### src/rtl/axis_synchronizer_2.sv
// Two-channel AXI-Stream joiner: per-channel 2-deep FIFOs feed one
// registered output stage that emits channel pairs in arrival order.

module axis_sync_fifo #(
   parameter int W = 16
) (
   input  logic         clk,
   input  logic         rst,
   input  logic         in_valid,
   input  logic [W-1:0] in_data,
   output logic         in_ready,
   input  logic         pop,
   output logic         not_empty,
   output logic [W-1:0] head
);

   logic [W-1:0] mem [2];
   logic         wp;
   logic         rp;
   logic [1:0]   cnt;
   logic [1:0]   cnt_nxt;
   logic         push;

   assign push      = in_valid & in_ready;
   assign cnt_nxt   = cnt + {1'b0, push} - {1'b0, pop};
   assign not_empty = (cnt != 2'd0);
   assign head      = mem[rp];

   // ready reflects occupancy after this edge, so it never admits a third word
   always_ff @(posedge clk or negedge rst) begin
      if (!rst) begin
         mem[0]   <= '0;
         mem[1]   <= '0;
         wp       <= 1'b0;
         rp       <= 1'b0;
         cnt      <= 2'd0;
         in_ready <= 1'b0;
      end else begin
         if (push) begin
            mem[wp] <= in_data;
            wp      <= ~wp;
         end
         if (pop) begin
            rp <= ~rp;
         end
         cnt      <= cnt_nxt;
         in_ready <= (cnt_nxt < 2'd2);
      end
   end

endmodule

module axis_synchronizer_2 #(
   parameter int DATA_WIDTH_0 = 16,
   parameter int DATA_WIDTH_1 = 16
) (
   input  logic                    clk,
   input  logic                    rst,
   input  logic                    input_0_valid,
   input  logic [DATA_WIDTH_0-1:0] input_0_data,
   output logic                    input_0_ready,
   input  logic                    input_1_valid,
   input  logic [DATA_WIDTH_1-1:0] input_1_data,
   output logic                    input_1_ready,
   output logic                    output_valid,
   output logic [DATA_WIDTH_0-1:0] output_data_0,
   output logic [DATA_WIDTH_1-1:0] output_data_1,
   input  logic                    output_ready
);

   logic                    ne_0;
   logic                    ne_1;
   logic [DATA_WIDTH_0-1:0] head_0;
   logic [DATA_WIDTH_1-1:0] head_1;
   logic                    load;

   assign load = ne_0 & ne_1 & (~output_valid | output_ready);

   axis_sync_fifo #(.W(DATA_WIDTH_0)) u_fifo_0 (
      .clk       (clk),
      .rst       (rst),
      .in_valid  (input_0_valid),
      .in_data   (input_0_data),
      .in_ready  (input_0_ready),
      .pop       (load),
      .not_empty (ne_0),
      .head      (head_0)
   );

   axis_sync_fifo #(.W(DATA_WIDTH_1)) u_fifo_1 (
      .clk       (clk),
      .rst       (rst),
      .in_valid  (input_1_valid),
      .in_data   (input_1_data),
      .in_ready  (input_1_ready),
      .pop       (load),
      .not_empty (ne_1),
      .head      (head_1)
   );

   always_ff @(posedge clk or negedge rst) begin
      if (!rst) begin
         output_valid  <= 1'b0;
         output_data_0 <= '0;
         output_data_1 <= '0;
      end else if (load) begin
         output_valid  <= 1'b1;
         output_data_0 <= head_0;
         output_data_1 <= head_1;
      end else if (output_ready) begin
         output_valid  <= 1'b0;
      end
   end

endmodule

### config.mk
export PLATFORM = ihp-sg13g2
export DESIGN_NAME = axis_synchronizer_2
export DESIGN_NICKNAME = d
export VERILOG_FILES = /design/src/rtl/axis_synchronizer_2.sv
export SDC_FILE = /design/constraint.sdc
export NUM_CORES = 1
export LEC_CHECK = 0
export BUFFER_PORTS_ARGS = -buffer_cell sg13g2_buf_2
export CORE_UTILIZATION = 56
export DETAILED_ROUTE_END_ITERATION = 8
export GPL_ROUTABILITY_DRIVEN = 0
export PLACE_DENSITY = 0.87
export SYNTH_ARGS = -nofsm -noshare
export SYNTH_HDL_FRONTEND = slang
export SYNTH_SLANG_ARGS = --single-unit
### constraint.sdc
create_clock -name clk -period 1.19 [get_ports clk]
set_clock_uncertainty 0.15 [all_clocks]
set_input_delay 0.119 -clock clk [delete_from_list [all_inputs] [get_ports clk]]
set_output_delay 0.119 -clock clk [all_outputs]
set_load 0.01 [all_outputs]
### ihp-sg13g2_excerpts/config.mk
# From ihp-sg13g2/config.mk (excerpt)
# A value set with ?= is a default, which the design's own settings replace.
export DONT_USE_CELLS += \
sg13g2_lgcp_1 \
sg13g2_sighold \
sg13g2_slgcp_1 \
sg13g2_dfrbp_2
export MIN_ROUTING_LAYER    ?= Metal2
export MAX_ROUTING_LAYER    ?= Metal5
### ihp-sg13g2_excerpts/tech.lef
# From ihp-sg13g2/lef/sg13g2_tech.lef (excerpt)
LAYER Metal2
  TYPE ROUTING ;
  DIRECTION VERTICAL ;
  PITCH 0.48 ;
  WIDTH 0.20 ;
END Metal2
LAYER Metal3
  TYPE ROUTING ;
  DIRECTION HORIZONTAL ;
  PITCH 0.42 ;
  WIDTH 0.20 ;
END Metal3
LAYER Metal4
  TYPE ROUTING ;
  DIRECTION VERTICAL ;
  PITCH 0.48 ;
  WIDTH 0.20 ;
END Metal4
LAYER Metal5
  TYPE ROUTING ;
  DIRECTION HORIZONTAL ;
  PITCH 0.42 ;
  WIDTH 0.20 ;
END Metal5
# From ihp-sg13g2/lef/sg13g2_stdcell.lef (excerpt)
SITE CoreSite
  CLASS CORE ;
  SIZE 0.48 BY 3.78 ;
END CoreSite
### ihp-sg13g2_excerpts/setRC.tcl
# From ihp-sg13g2/setRC.tcl (excerpt)
# Resistance in kohm and capacitance in pF, per um of wire. Final timing uses extracted values instead.
set_layer_rc -layer Metal2 -resistance 2.53519E-03 -capacitance 1.69121E-04
set_layer_rc -layer Metal3 -resistance 1.54329E-03 -capacitance 1.82832E-04
set_layer_rc -layer Metal4 -resistance 6.31424E-04 -capacitance 1.66454E-04
set_layer_rc -layer Metal5 -resistance 6.84051E-04 -capacitance 8.57431E-05
set_wire_rc -signal -resistance 2.07259E-03 -capacitance 1.73072E-04
set_wire_rc -clock -resistance 2.48603E-03 -capacitance 1.44812E-04
### ihp-sg13g2_excerpts/cells.lib
/* Excerpt of the cell library that the flow read, with its values unchanged. It holds, for a
   selection of cell families, the type with the most total area after synthesis of run 1. It also
   covers part of the worst setup path after synthesis of run 1. Delay tables are given for some
   arcs of that path, cut to the rows and columns near its slews and loads. Of an arc's conditions,
   only those that set its delay on the path are kept. The other tables are samples, cut to their
   first index points. Everything else is left out. */
/* ihp-sg13g2/lib/sg13g2_stdcell_typ_1p20V_25C.lib */
library (sg13g2_stdcell_typ_1p20V_25C) {
  delay_model : table_lookup;
  capacitive_load_unit (1,pf);
  leakage_power_unit : "1pW";
  time_unit : "1ns";
  voltage_unit : "1V";
  input_threshold_pct_fall : 50;
  input_threshold_pct_rise : 50;
  nom_temperature : 25;
  nom_voltage : 1.2;
  output_threshold_pct_fall : 50;
  output_threshold_pct_rise : 50;
  slew_lower_threshold_pct_fall : 20;
  slew_lower_threshold_pct_rise : 20;
  slew_upper_threshold_pct_fall : 80;
  slew_upper_threshold_pct_rise : 80;
  operating_conditions (sg13g2_stdcell_typ_1p20V_25C) {
    process : 1;
    temperature : 25;
    voltage : 1.2;
  }
  lu_table_template (TIMING_DELAY_7x7ds1) {
    variable_1 : input_net_transition;
    variable_2 : total_output_net_capacitance;
  }
  power_lut_template (passive_POWER_7x1ds1) {
    variable_1 : input_transition_time;
  }
  cell (sg13g2_a21oi_1) {
    area : 9.072;
    cell_leakage_power : 114.477;
    pin (Y) {
      direction : "output";
      function : "!((A1*A2)+B1)";
    }
    pin (A1) {
      direction : "input";
      capacitance : 0.00301392;
    }
    pin (A2) {
      direction : "input";
      capacitance : 0.00304949;
    }
    pin (B1) {
      direction : "input";
      capacitance : 0.00287829;
    }
  }
  cell (sg13g2_buf_8) {
    area : 23.5872;
    cell_leakage_power : 692.69;
    pin (X) {
      direction : "output";
      function : "A";
      timing () {
        related_pin : "A";
        timing_sense : positive_unate;
        timing_type : combinational;
        cell_rise (TIMING_DELAY_7x7ds1) {
          index_1 ("0.174, 0.3294");
          index_2 ("0.001, 0.1872, 0.312");
          values ( \
            "0.118276, 0.194256, 0.23788", \
            "0.153844, 0.234287, 0.277558" \
          );
        }
      }
    }
    pin (A) {
      direction : "input";
      capacitance : 0.00856578;
    }
  }
  cell (sg13g2_dfrbpq_1) {
    area : 48.9888;
    cell_leakage_power : 510.516;
    pin (Q) {
      direction : "output";
      function : "IQ";
      timing () {
        related_pin : "CLK";
        timing_sense : non_unate;
        timing_type : rising_edge;
        cell_rise (TIMING_DELAY_7x7ds1) {
          index_1 ("0.0186, 0.0966");
          index_2 ("0.001, 0.0234, 0.039");
          values ( \
            "0.156312, 0.221556, 0.264872", \
            "0.193883, 0.259702, 0.303134" \
          );
        }
      }
    }
    pin (CLK) {
      direction : "input";
      capacitance : 0.00276968;
      internal_power () {
        rise_power (passive_POWER_7x1ds1) {
          index_1 ("0.0186, 0.0966, 0.174");
          values ( \
            "0.0110468, 0.0106605, 0.0106869" \
          );
        }
      }
    }
    pin (D) {
      direction : "input";
      capacitance : 0.00141962;
    }
    pin (RESET_B) {
      direction : "input";
      capacitance : 0.00508666;
    }
    ff (IQ,IQN) {
      clear : "RESET_B'";
      clocked_on : "CLK";
      next_state : "D";
    }
  }
  cell (sg13g2_mux2_1) {
    area : 18.144;
    cell_leakage_power : 246.339;
    pin (X) {
      direction : "output";
      function : "(!S*A0)+(S*A1)";
      timing () {
        related_pin : "S";
        timing_sense : negative_unate;
        timing_type : combinational;
        when : "(A0 * !A1)";
        cell_fall (TIMING_DELAY_7x7ds1) {
          index_1 ("0.0186, 0.0966");
          index_2 ("0.001, 0.0234");
          values ( \
            "0.138607, 0.204684", \
            "0.171992, 0.237997" \
          );
        }
      }
    }
    pin (A0) {
      direction : "input";
      capacitance : 0.00278055;
    }
    pin (A1) {
      direction : "input";
      capacitance : 0.00288461;
    }
    pin (S) {
      direction : "input";
      capacitance : 0.00505031;
    }
  }
  cell (sg13g2_nand2_2) {
    area : 10.8864;
    pin (Y) {
      direction : "output";
      function : "!(A*B)";
      timing () {
        related_pin : "B";
        timing_sense : negative_unate;
        timing_type : combinational;
        cell_fall (TIMING_DELAY_7x7ds1) {
          index_1 ("0.0186, 0.0966, 0.174");
          index_2 ("0.001, 0.0468");
          values ( \
            "0.0335398, 0.133185", \
            "0.0573555, 0.170153", \
            "0.0707263, 0.201703" \
          );
        }
      }
    }
    pin (A) {
      direction : "input";
      capacitance : 0.00559162;
    }
    pin (B) {
      direction : "input";
      capacitance : 0.00571313;
    }
  }
  cell (sg13g2_nor2_2) {
    area : 10.8864;
    pin (Y) {
      direction : "output";
      function : "!(A+B)";
      timing () {
        related_pin : "B";
        timing_sense : negative_unate;
        timing_type : combinational;
        cell_rise (TIMING_DELAY_7x7ds1) {
          index_1 ("0.0186, 0.0966");
          index_2 ("0.039, 0.0648");
          values ( \
            "0.144975, 0.219761", \
            "0.179925, 0.255235" \
          );
        }
      }
    }
    pin (A) {
      direction : "input";
      capacitance : 0.00580332;
    }
    pin (B) {
      direction : "input";
      capacitance : 0.00560432;
    }
  }
  cell (sg13g2_nor2b_1) {
    area : 9.072;
    cell_leakage_power : 130.258;
    pin (Y) {
      direction : "output";
      function : "!(A+!B_N)";
    }
    pin (A) {
      direction : "input";
      capacitance : 0.00292348;
    }
    pin (B_N) {
      direction : "input";
      capacitance : 0.00226593;
    }
  }
}
* The excerpt's cells in the synthesized netlist of run 1
Cells by type:
- dfrbpq_1 | number 107, total area 5241.8 um^2
- mux2_1 | number 59, total area 1070.5 um^2
- a21oi_1 | number 68, total area 616.9 um^2
- nor2b_1 | number 34, total area 308.4 um^2
- buf_8 | number 5, total area 117.9 um^2
- nand2_2 | number 2, total area 21.8 um^2
- nor2_2 | number 2, total area 21.8 um^2
- other types (17) | number 83, total area 812.9 um^2
- total | number 360, total area 8212.0 um^2

* Worst setup path after synthesis of run 1, arc by arc
Ideal clock, no wire load.
Start of the path: path kind flip-flop to flip-flop, clock arrival at the launching flip-flop 0.0000 ns
Arcs:
- dfrbpq_1 | arc CLK to Q, edges rise to rise, slew at the input 0.0000 ns, output load 0.0222 pF, cell delay 0.2089 ns
- nand2_2 | arc B to Y, edges rise to fall, slew at the input 0.0984 ns, output load 0.0213 pF, cell delay 0.1079 ns
- nor2_2 | arc B to Y, edges fall to rise, slew at the input 0.0803 ns, output load 0.0392 pF, cell delay 0.1733 ns
- buf_8 | arc A to X, edges rise to rise, slew at the input 0.1795 ns, output load 0.0510 pF, cell delay 0.1400 ns
- mux2_1 | arc S to X, edges rise to fall, slew at the input 0.0451 ns, output load 0.0014 pF, cell delay 0.1512 ns
At the end point: arrival 0.7813 ns, required time 0.9184 ns, path slack 0.1370 ns

==> impl_metrics.tcl, run 1 <==
set metrics [dict create \
    status "complete, but fails checks" \
    violations "max-fanout violations" \
    route.metal4.wl_microns 259 \
    fp.dieW_microns 156 \
    drv_fanout 1 \
    ys_types 24 \
    max_stage_delay_ns 0.21 \
    yosysWarnings 1 \
    hpwl_mm 10.6 \
    place_ws_ns -0.0284 \
    io-pin-count 72 \
    crit_chain "nor2_1 > nor3_2 > buf_8 > buf_4 > nor2_1 > a21oi_1" \
    cts_tree "done" \
    die_h_microns 156 \
    grt_max_degree 17 \
    drive_gt1_frac 0.236 \
    maxCapViolCount 0 \
    cp-startpoint "u_fifo_0.cnt[0]" \
    finalPower_mw 14.0 \
    synth_area_sq_um 8210 \
    wl_metal3_mm 5.73 \
    drt_pass1_iterations 4 \
    yosysSeqAreaShare 0.638 \
    antenna_found_initial 0 \
    portBuffers 71 \
    crit_path_top_delay_cell "dfrbpq_1" \
    final_area_sq_um 10100 \
    crit_fanout 8 \
    layout_common_cells "dfrbpq_1, buf_2, a21oi_1" \
    grt_overflow 0 \
    clkTransAtPathRegs_ns 0.04 \
    grt_util_all_layers 0.0820 \
    r2r_start "u_fifo_0.cnt[0]" \
    setup_viol 0 \
    wirelength_mm 14.3 \
    avgViaCountPerCell 5.97 \
    setup_ws_ns 0.0884 \
    well_tap_count 0 \
    wire_per_inst_microns 27.3 \
    p_per_area_nw_per_um2 1390 \
    cts-buffers-inserted 17 \
    post-route-min-period_ns 1.10 \
    syn-num-nets 397 \
    fin_crit_sh 0.926 \
    layoutNonFillerInstCount 522 \
    worst_r2r_endpoint "output_data_0[2]" \
    placementRows 31 \
    cts_buffer_depth 2 \
    layout.nets 556 \
    setup_tns_ns 0 \
    path_class "register to register" \
    place_inst 464 \
    synth_cells 360 \
    grt_first_pass_wirelength_mm 22.6 \
    clock_latency_ns 0.34 \
    grt_pass1_vias 3395 \
    hold_viol 0 \
    cts-root-buf "buf_4" \
    avgSynthCellArea_sq_um 22.8 \
    start_util 0.582 \
    final_common_cell "dfrbpq_1" \
    place_area_sq_um 9010 \
    end_kind "register" \
    hold-worst-slack_ns 0.155 \
    fmax_mhz 908 \
    reg2regPathDepth 6 \
    crit_end "output_data_0[2]" \
    areaGrowthSynthToFinish_pct 22.7 \
    post-route-util 0.714 \
    core_area_sq_um 14100 \
    num_antenna_cells 0 \
    max_slew.worst_pin.slew_ns 0.234 \
    final_antenna_net_count 0 \
    fillers 555 \
    startpoint_type "register" \
    clock_sinks 107 \
    slew_violations 0 \
    ys.flop_type "dfrbpq_1" \
    r2r_setup_slack_ns 0.09 \
    post-cts-setup-buffers 0 \
    route.detailed.drc 0 \
    slew-limit-headroom 0.907 \
    dieArea_sq_um 24400 \
    ys_ff_latch 107 \
    htreeDepth 4 \
    cp_data_required_time_ns 1.25 \
    cellLeakagePower_nw 342 \
    drt_iter0_markers 162 \
    num_vias 3117 \
    critical_path_arrival_ns 1.16 \
    min_path_type "register to register" \
    ir_drop_mv 17.5 \
    path_common_cell "nor2_1" \
    drt-metal2-wl_mm 8.28 \
]
==> registers in the layout, summed over array words and instances (netlist names) <==
register / flops
u_fifo_0.mem: 32
u_fifo_1.mem: 32
output_data_0: 16
output_data_1: 16
u_fifo_0.cnt: 2
u_fifo_1.cnt: 2
output_valid: 1
u_fifo_0.in_ready: 1
u_fifo_0.rp: 1
u_fifo_0.wp: 1
u_fifo_1.in_ready: 1
u_fifo_1.rp: 1
u_fifo_1.wp: 1
==> how the worst min path moves through the flow <==
stage / depth (start not counted) / startpoint / endpoint
2_1_floorplan: 0 / rst / output_data_0[0]
3_3_place_gp: 2 / output_data_1[13] / output_data_1[13]
3_5_place_dp: 2 / output_data_0[14] / output_data_0[14]
4_1_cts: 2 / output_data_0[14] / output_data_0[14]
5_1_grt: 3 / input_0_data[12] / u_fifo_0.mem[28]
6_report: 2 / output_data_1[13] / output_data_1[13]
==> cell usage after synthesis, types with 2 or more instances <==
cell | n | area share
a21oi_1 | 68 | 0.075
buf_1 | 8 | 0.0071
buf_2 | 4 | 0.0044
buf_4 | 5 | 0.0088
buf_8 | 5 | 0.014
dfrbpq_1 | 107 | 0.64
mux2_1 | 59 | 0.13
mux2_2 | 6 | 0.015
nand2_2 | 2 | 0.0027
nand2b_1 | 3 | 0.0033
nand3_1 | 3 | 0.0033
nand4_1 | 2 | 0.0027
nor2_1 | 36 | 0.032
nor2_2 | 2 | 0.0027
nor2b_1 | 34 | 0.038
o21ai_1 | 3 | 0.0033
xnor2_1 | 4 | 0.0071
xor2_1 | 3 | 0.0053
==> critical path: cells and delay by family (launching register included) <==
family	cells	cell delay, ns
AO/OA/AOI/OAI	1	0.08
flip-flops	1	0.21
buffers and inverters	2	0.24
AND/OR/NAND/NOR	3	0.30
==> timing repair <==
action / 4_1_cts / 5_1_grt
endpoints found under the hold margin: 75 / 0
endpoints found under the setup margin: 6 / 34
resized for setup: 4 / 10
hold buffers: 36 / 0
pin swaps: 0 / 1
==> cell families after synthesis <==
| family | Yosys count | synth area share |
|---|---|---|
| AND/OR/NAND/NOR | 86 | 0.0890 |
| buffers and inverters | 23 | 0.0354 |
| flip-flops | 107 | 0.638 |
| AO/OA/AOI/OAI | 72 | 0.0800 |
| XOR/XNOR | 7 | 0.0124 |
| multiplexers | 65 | 0.145 |
==> layer usage <==
layer | GRT usage | part of all wire | vias to the layer above
Metal2 | 0.223 | 0.58 | 1425
Metal1 | - | - | 1643
Metal3 | 0.117 | 0.40 | 49
Metal5 | 0 | 0 | -
Metal4 | 0.000940 | 0.018 | 0
==> where the power goes <==
part / total [mW] / internal (mW) / switching [mW]
combinational: 4.03 / 2.21 / 1.82
sequential: 8.15 / 7.44 / 0.712
clock: 1.86 / 1.03 / 0.834
total: 14.0 / 10.7 / 3.36
==> area by class of cell <==
type	instances	area [sq um]	area share
Sequential cell	107	5250	0.521
Multi-Input combinational cell	230	2680	0.266
Timing Repair Buffer	162	1720	0.171
Clock buffer	17	392	0.0389
Clock inverter	5	27.2	0.00270
Inverter	1	5.44	0.000540
Power figures use the tool's default switching activity.
==> run 2: changes to the inputs <==
--- a/config.mk
+++ b/config.mk
@@ -10,6 +10,7 @@
 export DETAILED_ROUTE_END_ITERATION = 8
 export GPL_ROUTABILITY_DRIVEN = 0
 export PLACE_DENSITY = 0.87
+export REMOVE_ABC_BUFFERS = 1
 export SYNTH_ARGS = -nofsm -noshare
 export SYNTH_HDL_FRONTEND = slang
 export SYNTH_SLANG_ARGS = --single-unit
==> run 2 against run 1 <==
  * Power up 1.1%
  * Hold slack worse by 0.00052 ns
  * Flip-flop and latch count unchanged
  * Core utilization up 0.73 points
  * Sequential share of layout area down 0.55 points
  * Wire length up 3.6%
  * Global-route usage up 0.20 points
  * Sequential power about the same
  * Critical endpoint is now output_data_1[7]
  * Cell count up 2.1%
  * Non-clock buffer count up 11
  * The flow still finishes with violations (max-fanout violations)
==> impl_metrics.tcl, run 2 (synthesis results as in run 1) <==
set metrics [dict create \
    crit_fanout 8 \
    hpwl_mm 10.8 \
    grt_overflow 0 \
    clock_latency_ns 0.34 \
    violations "max-fanout violations" \
    seqCellArea_sq_um 5240 \
    setup_viol 0 \
    seqPwrFrac 0.574 \
    status "complete, but fails checks" \
    portBuffers 71 \
    wire_per_inst_microns 27.7 \
    hold-worst-slack_ns 0.154 \
    maxCapViolCount 0 \
    well_tap_count 0 \
    ir_drop_mv 9.50 \
    num_vias 3247 \
    avgViaCountPerCell 6.09 \
    grt_pass1_vias 3362 \
    route.detailed.drc 0 \
    end_kind "register" \
    critical_path_arrival_ns 1.18 \
    clkTransAtPathRegs_ns 0.04 \
    cts-buffers-inserted 17 \
    max_stage_delay_ns 0.19 \
    num_antenna_cells 0 \
    power_switching_mw 3.45 \
    cts_buffer_depth 2 \
    fmax_mhz 881 \
    setup_ws_ns 0.0549 \
    p_per_area_nw_per_um2 1390 \
    crit_chain "nor2b_1 > nor3_2 > buf_8 > buf_4 > nor2_1 > a21oi_1" \
    place_ws_ns 0.00910 \
    path_class "register to register" \
    fillers 584 \
    top_regs "u_fifo_0.mem (32), u_fifo_1.mem (32)" \
    drv_fanout 1 \
    antenna_found_initial 0 \
    finalPower_mw 14.2 \
    place_area_sq_um 9100 \
    drive_gt1_frac 0.233 \
    cts-root-buf "buf_4" \
    setup_tns_ns 0 \
    netSwitchingFraction 0.243 \
    io-pin-count 72 \
    final_common_cell "dfrbpq_1" \
    wl_metal3_mm 5.59 \
    start_util 0.582 \
    max_slew.worst_pin.slew_ns 0.273 \
    post-route-util 0.721 \
    place_inst 468 \
    slew-limit-headroom 0.891 \
    core_area_sq_um 14100 \
    fp.dieW_microns 156 \
    drt-metal2-wl_mm 8.62 \
    drt_pass1_iterations 4 \
    grt_max_degree 17 \
    fin_crit_sh 0.954 \
    cellLeakagePower_nw 331 \
    slew_violations 0 \
    layout.nets 567 \
    route.metal4.wl_microns 566 \
    path_buf_inv 2 \
    multi_input_comb_area_sq_um 2680 \
    htreeDepth 4 \
    placementRows 31 \
    grt_util_all_layers 0.0840 \
    final_area_sq_um 10200 \
    drt_iter0_markers 198 \
    layout_common_cells "dfrbpq_1, buf_2, a21oi_1" \
    grt_first_pass_wirelength_mm 23.0 \
    r2r_setup_slack_ns 0.05 \
    pwr-share-clk 0.131 \
    crit_path_top_delay_cell "dfrbpq_1" \
    min_path_type "register to register" \
    areaGrowthSynthToFinish_pct 23.9 \
    cp_data_required_time_ns 1.24 \
    layoutNonFillerInstCount 533 \
    p_comb_frac 0.295 \
    hold_viol 0 \
    final_antenna_net_count 0 \
    post-route-min-period_ns 1.14 \
    die_h_microns 156 \
    cpLargestDelayFamily "simple AND/OR/NAND/NOR gates" \
    dieArea_sq_um 24400 \
    clock_sinks 107 \
    startpoint_type "register" \
    intPower_mw 10.7 \
    wirelength_mm 14.8 \
    cts_tree "done" \
]
-- run 2: cell types whose count changed in the layout (fill, tap and decap cells not counted), sizes merged --
cell,before,now
buf,143,154
-- run 2: worst register-to-register path, stage delays in order, from the launching register on --
cell	delay [ns]
dfrbpq_1	0.19
nor2b_1	0.09
nor3_2	0.18
buf_8	0.13
buf_4	0.11
nor2_1	0.05
a21oi_1	0.09
-- run 2: final timing paths --
check	startpoint	end	cells past startpoint
min reg2reg	output_data_1[6]	output_data_1[6]	2
min in group asynchronous	rst	output_data_0[13]	3
min	output_data_1[6]	output_data_1[6]	2
max reg2reg	output_valid	output_data_1[7]	6
max in group asynchronous	rst	u_fifo_0.mem[6]	4
max	output_valid	output_data_1[7]	6
-- run 2: per-layer routing --
metal | share of wire | track usage
Metal4 | 0.038 | 0.00526
Metal2 | 0.58 | 0.229
Metal5 | 0 | 0
Metal3 | 0.38 | 0.116
-- run 2: cell type report --
class / instances / share of cell area
Sequential cell: 107 / 0.515
Timing Repair Buffer: 173 / 0.180
Clock buffer: 17 / 0.0385
Multi-Input combinational cell: 230 / 0.263
Inverter: 1 / 0.000535
Clock inverter: 5 / 0.00267
-- run 2: power by group through the flow --
stage | Sequential [mW] | Clock, mW | Combinational (mW)
floorplan | 8.16 | 0 | 2.32
global placement | 8.09 | 0 | 3.79
detailed placement | 8.16 | 0 | 3.98
CTS | 8.13 | 1.87 | 4.10
global route | 8.29 | 2.01 | 4.61
finish | 8.14 | 1.85 | 4.19
-- run 2: what timing repair did --
action / CTS / global route
setup buffers: 1 / 6
gates resized for setup: 1 / 4
hold endpoints to repair: 75 / 0
pin swaps: 1 / 2
setup endpoints to repair: 1 / 19
hold buffers: 36 / 0
==> run 3: changes to the inputs <==
--- a/config.mk
+++ b/config.mk
@@ -11,6 +11,7 @@
 export GPL_ROUTABILITY_DRIVEN = 0
 export PLACE_DENSITY = 0.87
 export REMOVE_ABC_BUFFERS = 1
+export SLEW_MARGIN = 5
 export SYNTH_ARGS = -nofsm -noshare
 export SYNTH_HDL_FRONTEND = slang
 export SYNTH_SLANG_ARGS = --single-unit
==> constraint.sdc (replaced) <==
create_clock -name clk -period 1.2 [get_ports clk]
set_clock_uncertainty 0.15 [all_clocks]
set_input_delay 0.12 -clock clk [delete_from_list [all_inputs] [get_ports clk]]
set_output_delay 0.12 -clock clk [all_outputs]
set_load 0.01 [all_outputs]
==> run 3 against run 2 <==
  * The run still ends with max-fanout violations unresolved
  * Clock power barely moved
  * Largest cell class unchanged
  * Sequential power fell by 0.7%
  * Worst setup slack improved by 0.016 ns
  * Flip-flop and latch count did not move
  * Power fell by 1.0%
==> impl_metrics.tcl, run 3 (synthesis results as in run 1) <==
set metrics [dict create \
    final_antenna_net_count 0 \
    grt_util_all_layers 0.0869 \
    hold_viol 0 \
    num_vias 3301 \
    reg2regPathDepth 4 \
    multi_input_comb_area_sq_um 2680 \
    final_common_cell "dfrbpq_1" \
    cts_tree "done" \
    io-pin-count 72 \
    crit_path_top_delay_cell "dfrbpq_1" \
    layoutNonFillerInstCount 528 \
    maxCapViolCount 0 \
    slew_violations 0 \
    worstHoldEndpoint "output_data_1[11]" \
    clock_latency_ns 0.34 \
    die_h_microns 156 \
    drt_pass1_iterations 4 \
    num_antenna_cells 0 \
    cpLargestDelayFamily "simple AND/OR/NAND/NOR gates" \
    r2r_setup_slack_ns 0.07 \
    cts-root-buf "buf_4" \
    hpwl_mm 10.7 \
    slew-limit-headroom 0.900 \
    max_stage_delay_ns 0.23 \
    wire_per_inst_microns 28.7 \
    violations "max-fanout violations" \
    layout.nets 562 \
    place_inst 468 \
    grt_setup_unrepaired "no" \
    r2r_start "u_fifo_1.in_ready" \
    min_path_type "register to register" \
    layout_common_cells "dfrbpq_1, buf_2, a21oi_1" \
    grt_overflow 0 \
    cp_num_cells 4 \
    wirelength_mm 15.2 \
    fp.dieW_microns 156 \
    grt_pass1_vias 3498 \
    status "complete, but fails checks" \
    path_buf_inv 1 \
    avgViaCountPerCell 6.25 \
    top_regs "u_fifo_0.mem (32), u_fifo_1.mem (32)" \
    portBuffers 71 \
    critical_path_arrival_ns 1.20 \
    areaGrowthSynthToFinish_pct 23.7 \
    setup_tns_ns 0 \
    core_area_sq_um 14100 \
    drt_iter0_markers 193 \
    grt_first_pass_wirelength_mm 23.8 \
    clock_sinks 107 \
    dieArea_sq_um 24400 \
    route.detailed.drc 0 \
    worst_r2r_endpoint "u_fifo_1.mem[17]" \
    p_per_area_nw_per_um2 1380 \
    cts-buffers-inserted 17 \
    well_tap_count 0 \
    antenna_found_initial 0 \
    path_class "register to register" \
    fin_crit_sh 0.941 \
    cp_data_required_time_ns 1.27 \
    setup_ws_ns 0.0710 \
    cellLeakagePower_nw 337 \
    cts_buffer_depth 2 \
    post-route-min-period_ns 1.13 \
    min_path_cells 2 \
    max_slew.worst_pin.slew_ns 0.251 \
    htreeDepth 4 \
    fillers 569 \
    crit_chain "nand2_2 > nor2_2 > buf_2 > mux2_2" \
    ir_drop_mv 12.9 \
    crit_fanout 5 \
    drv_fanout 1 \
    start_util 0.582 \
    clkTransAtPathRegs_ns 0.04 \
    placementRows 31 \
    finalPower_mw 14.0 \
    setup_viol 0 \
    seqCellArea_sq_um 5250 \
    fmax_mhz 886 \
    grt_max_degree 17 \
    startpoint_type "register" \
    end_kind "register" \
    worstHoldStart "output_data_1[11]" \
    drive_gt1_frac 0.237 \
    place_ws_ns 0.0419 \
]
==> run 3: changes by cell type in the layout (fill, tap and decap cells not counted), sizes merged <==
cell,delta
buf,-5
==> run 3: metal layers <==
layer   routed length (microns)  part of all wire  vias to the layer above  GRT usage
Metal1                        -                 -                     1656          -
Metal2                     9050              0.60                     1581      0.243
Metal3                     5800              0.38                       62      0.118
Metal4                      298             0.020                        2    0.00207
Metal5                        2           0.00013                        -          0
==> run 3: worst max-delay path by stage <==
stage                        end  slack (ns)               from
3_3_place_gp   u_fifo_1.in_ready        0.11    u_fifo_1.cnt[1]
5_1_grt         output_data_0[0]        0.01    u_fifo_0.cnt[1]
3_5_place_dp   u_fifo_1.in_ready        0.04    u_fifo_1.cnt[1]
2_1_floorplan  u_fifo_1.in_ready       -0.77    u_fifo_1.cnt[0]
4_1_cts         output_data_0[4]        0.03    u_fifo_1.cnt[1]
6_report        u_fifo_1.mem[17]        0.07  u_fifo_1.in_ready
==> run 3: final cells by class <==
class / count / share of cell area
clock buffers: 17 / 0.0386
clock inverters: 5 / 0.00268
multi-input cells: 230 / 0.264
repair buffers: 168 / 0.177
inverters: 1 / 0.000536
flip-flops and latches: 107 / 0.517
==> run 3: tightest hold or removal path: stages (launching register included) <==
cell and delay (ns):
dfrbpq_1 0.18, nor2_1 0.06, a21oi_1 0.03
==> run 3: stage by stage <==
stage / area (sq um) / util / hold WS [ns]
after floorplan: 7930 / - / 0.0670
after global placement: 9120 / 0.646 / 0.141
after detailed placement: 9120 / 0.646 / 0.143
after CTS: 10100 / 0.717 / 0.156
after global routing: 10200 / 0.719 / 0.173
final: 10200 / 0.719 / 0.155
==> run 3: what timing repair did <==
action,4_1_cts,5_1_grt
setup endpoints to repair,0,32
hold buffers,36,0
endpoints found under the hold margin,78,0
setup buffers,0,2
gates resized for setup,0,7
==> run 3: report_power, final <==
part | total [mW] | switching, mW | internal, mW
combinational | 4.10 | 1.89 | 2.21
sequential | 8.08 | 0.702 | 7.38
clock | 1.87 | 0.846 | 1.02
total | 14.0 | 3.44 | 10.6
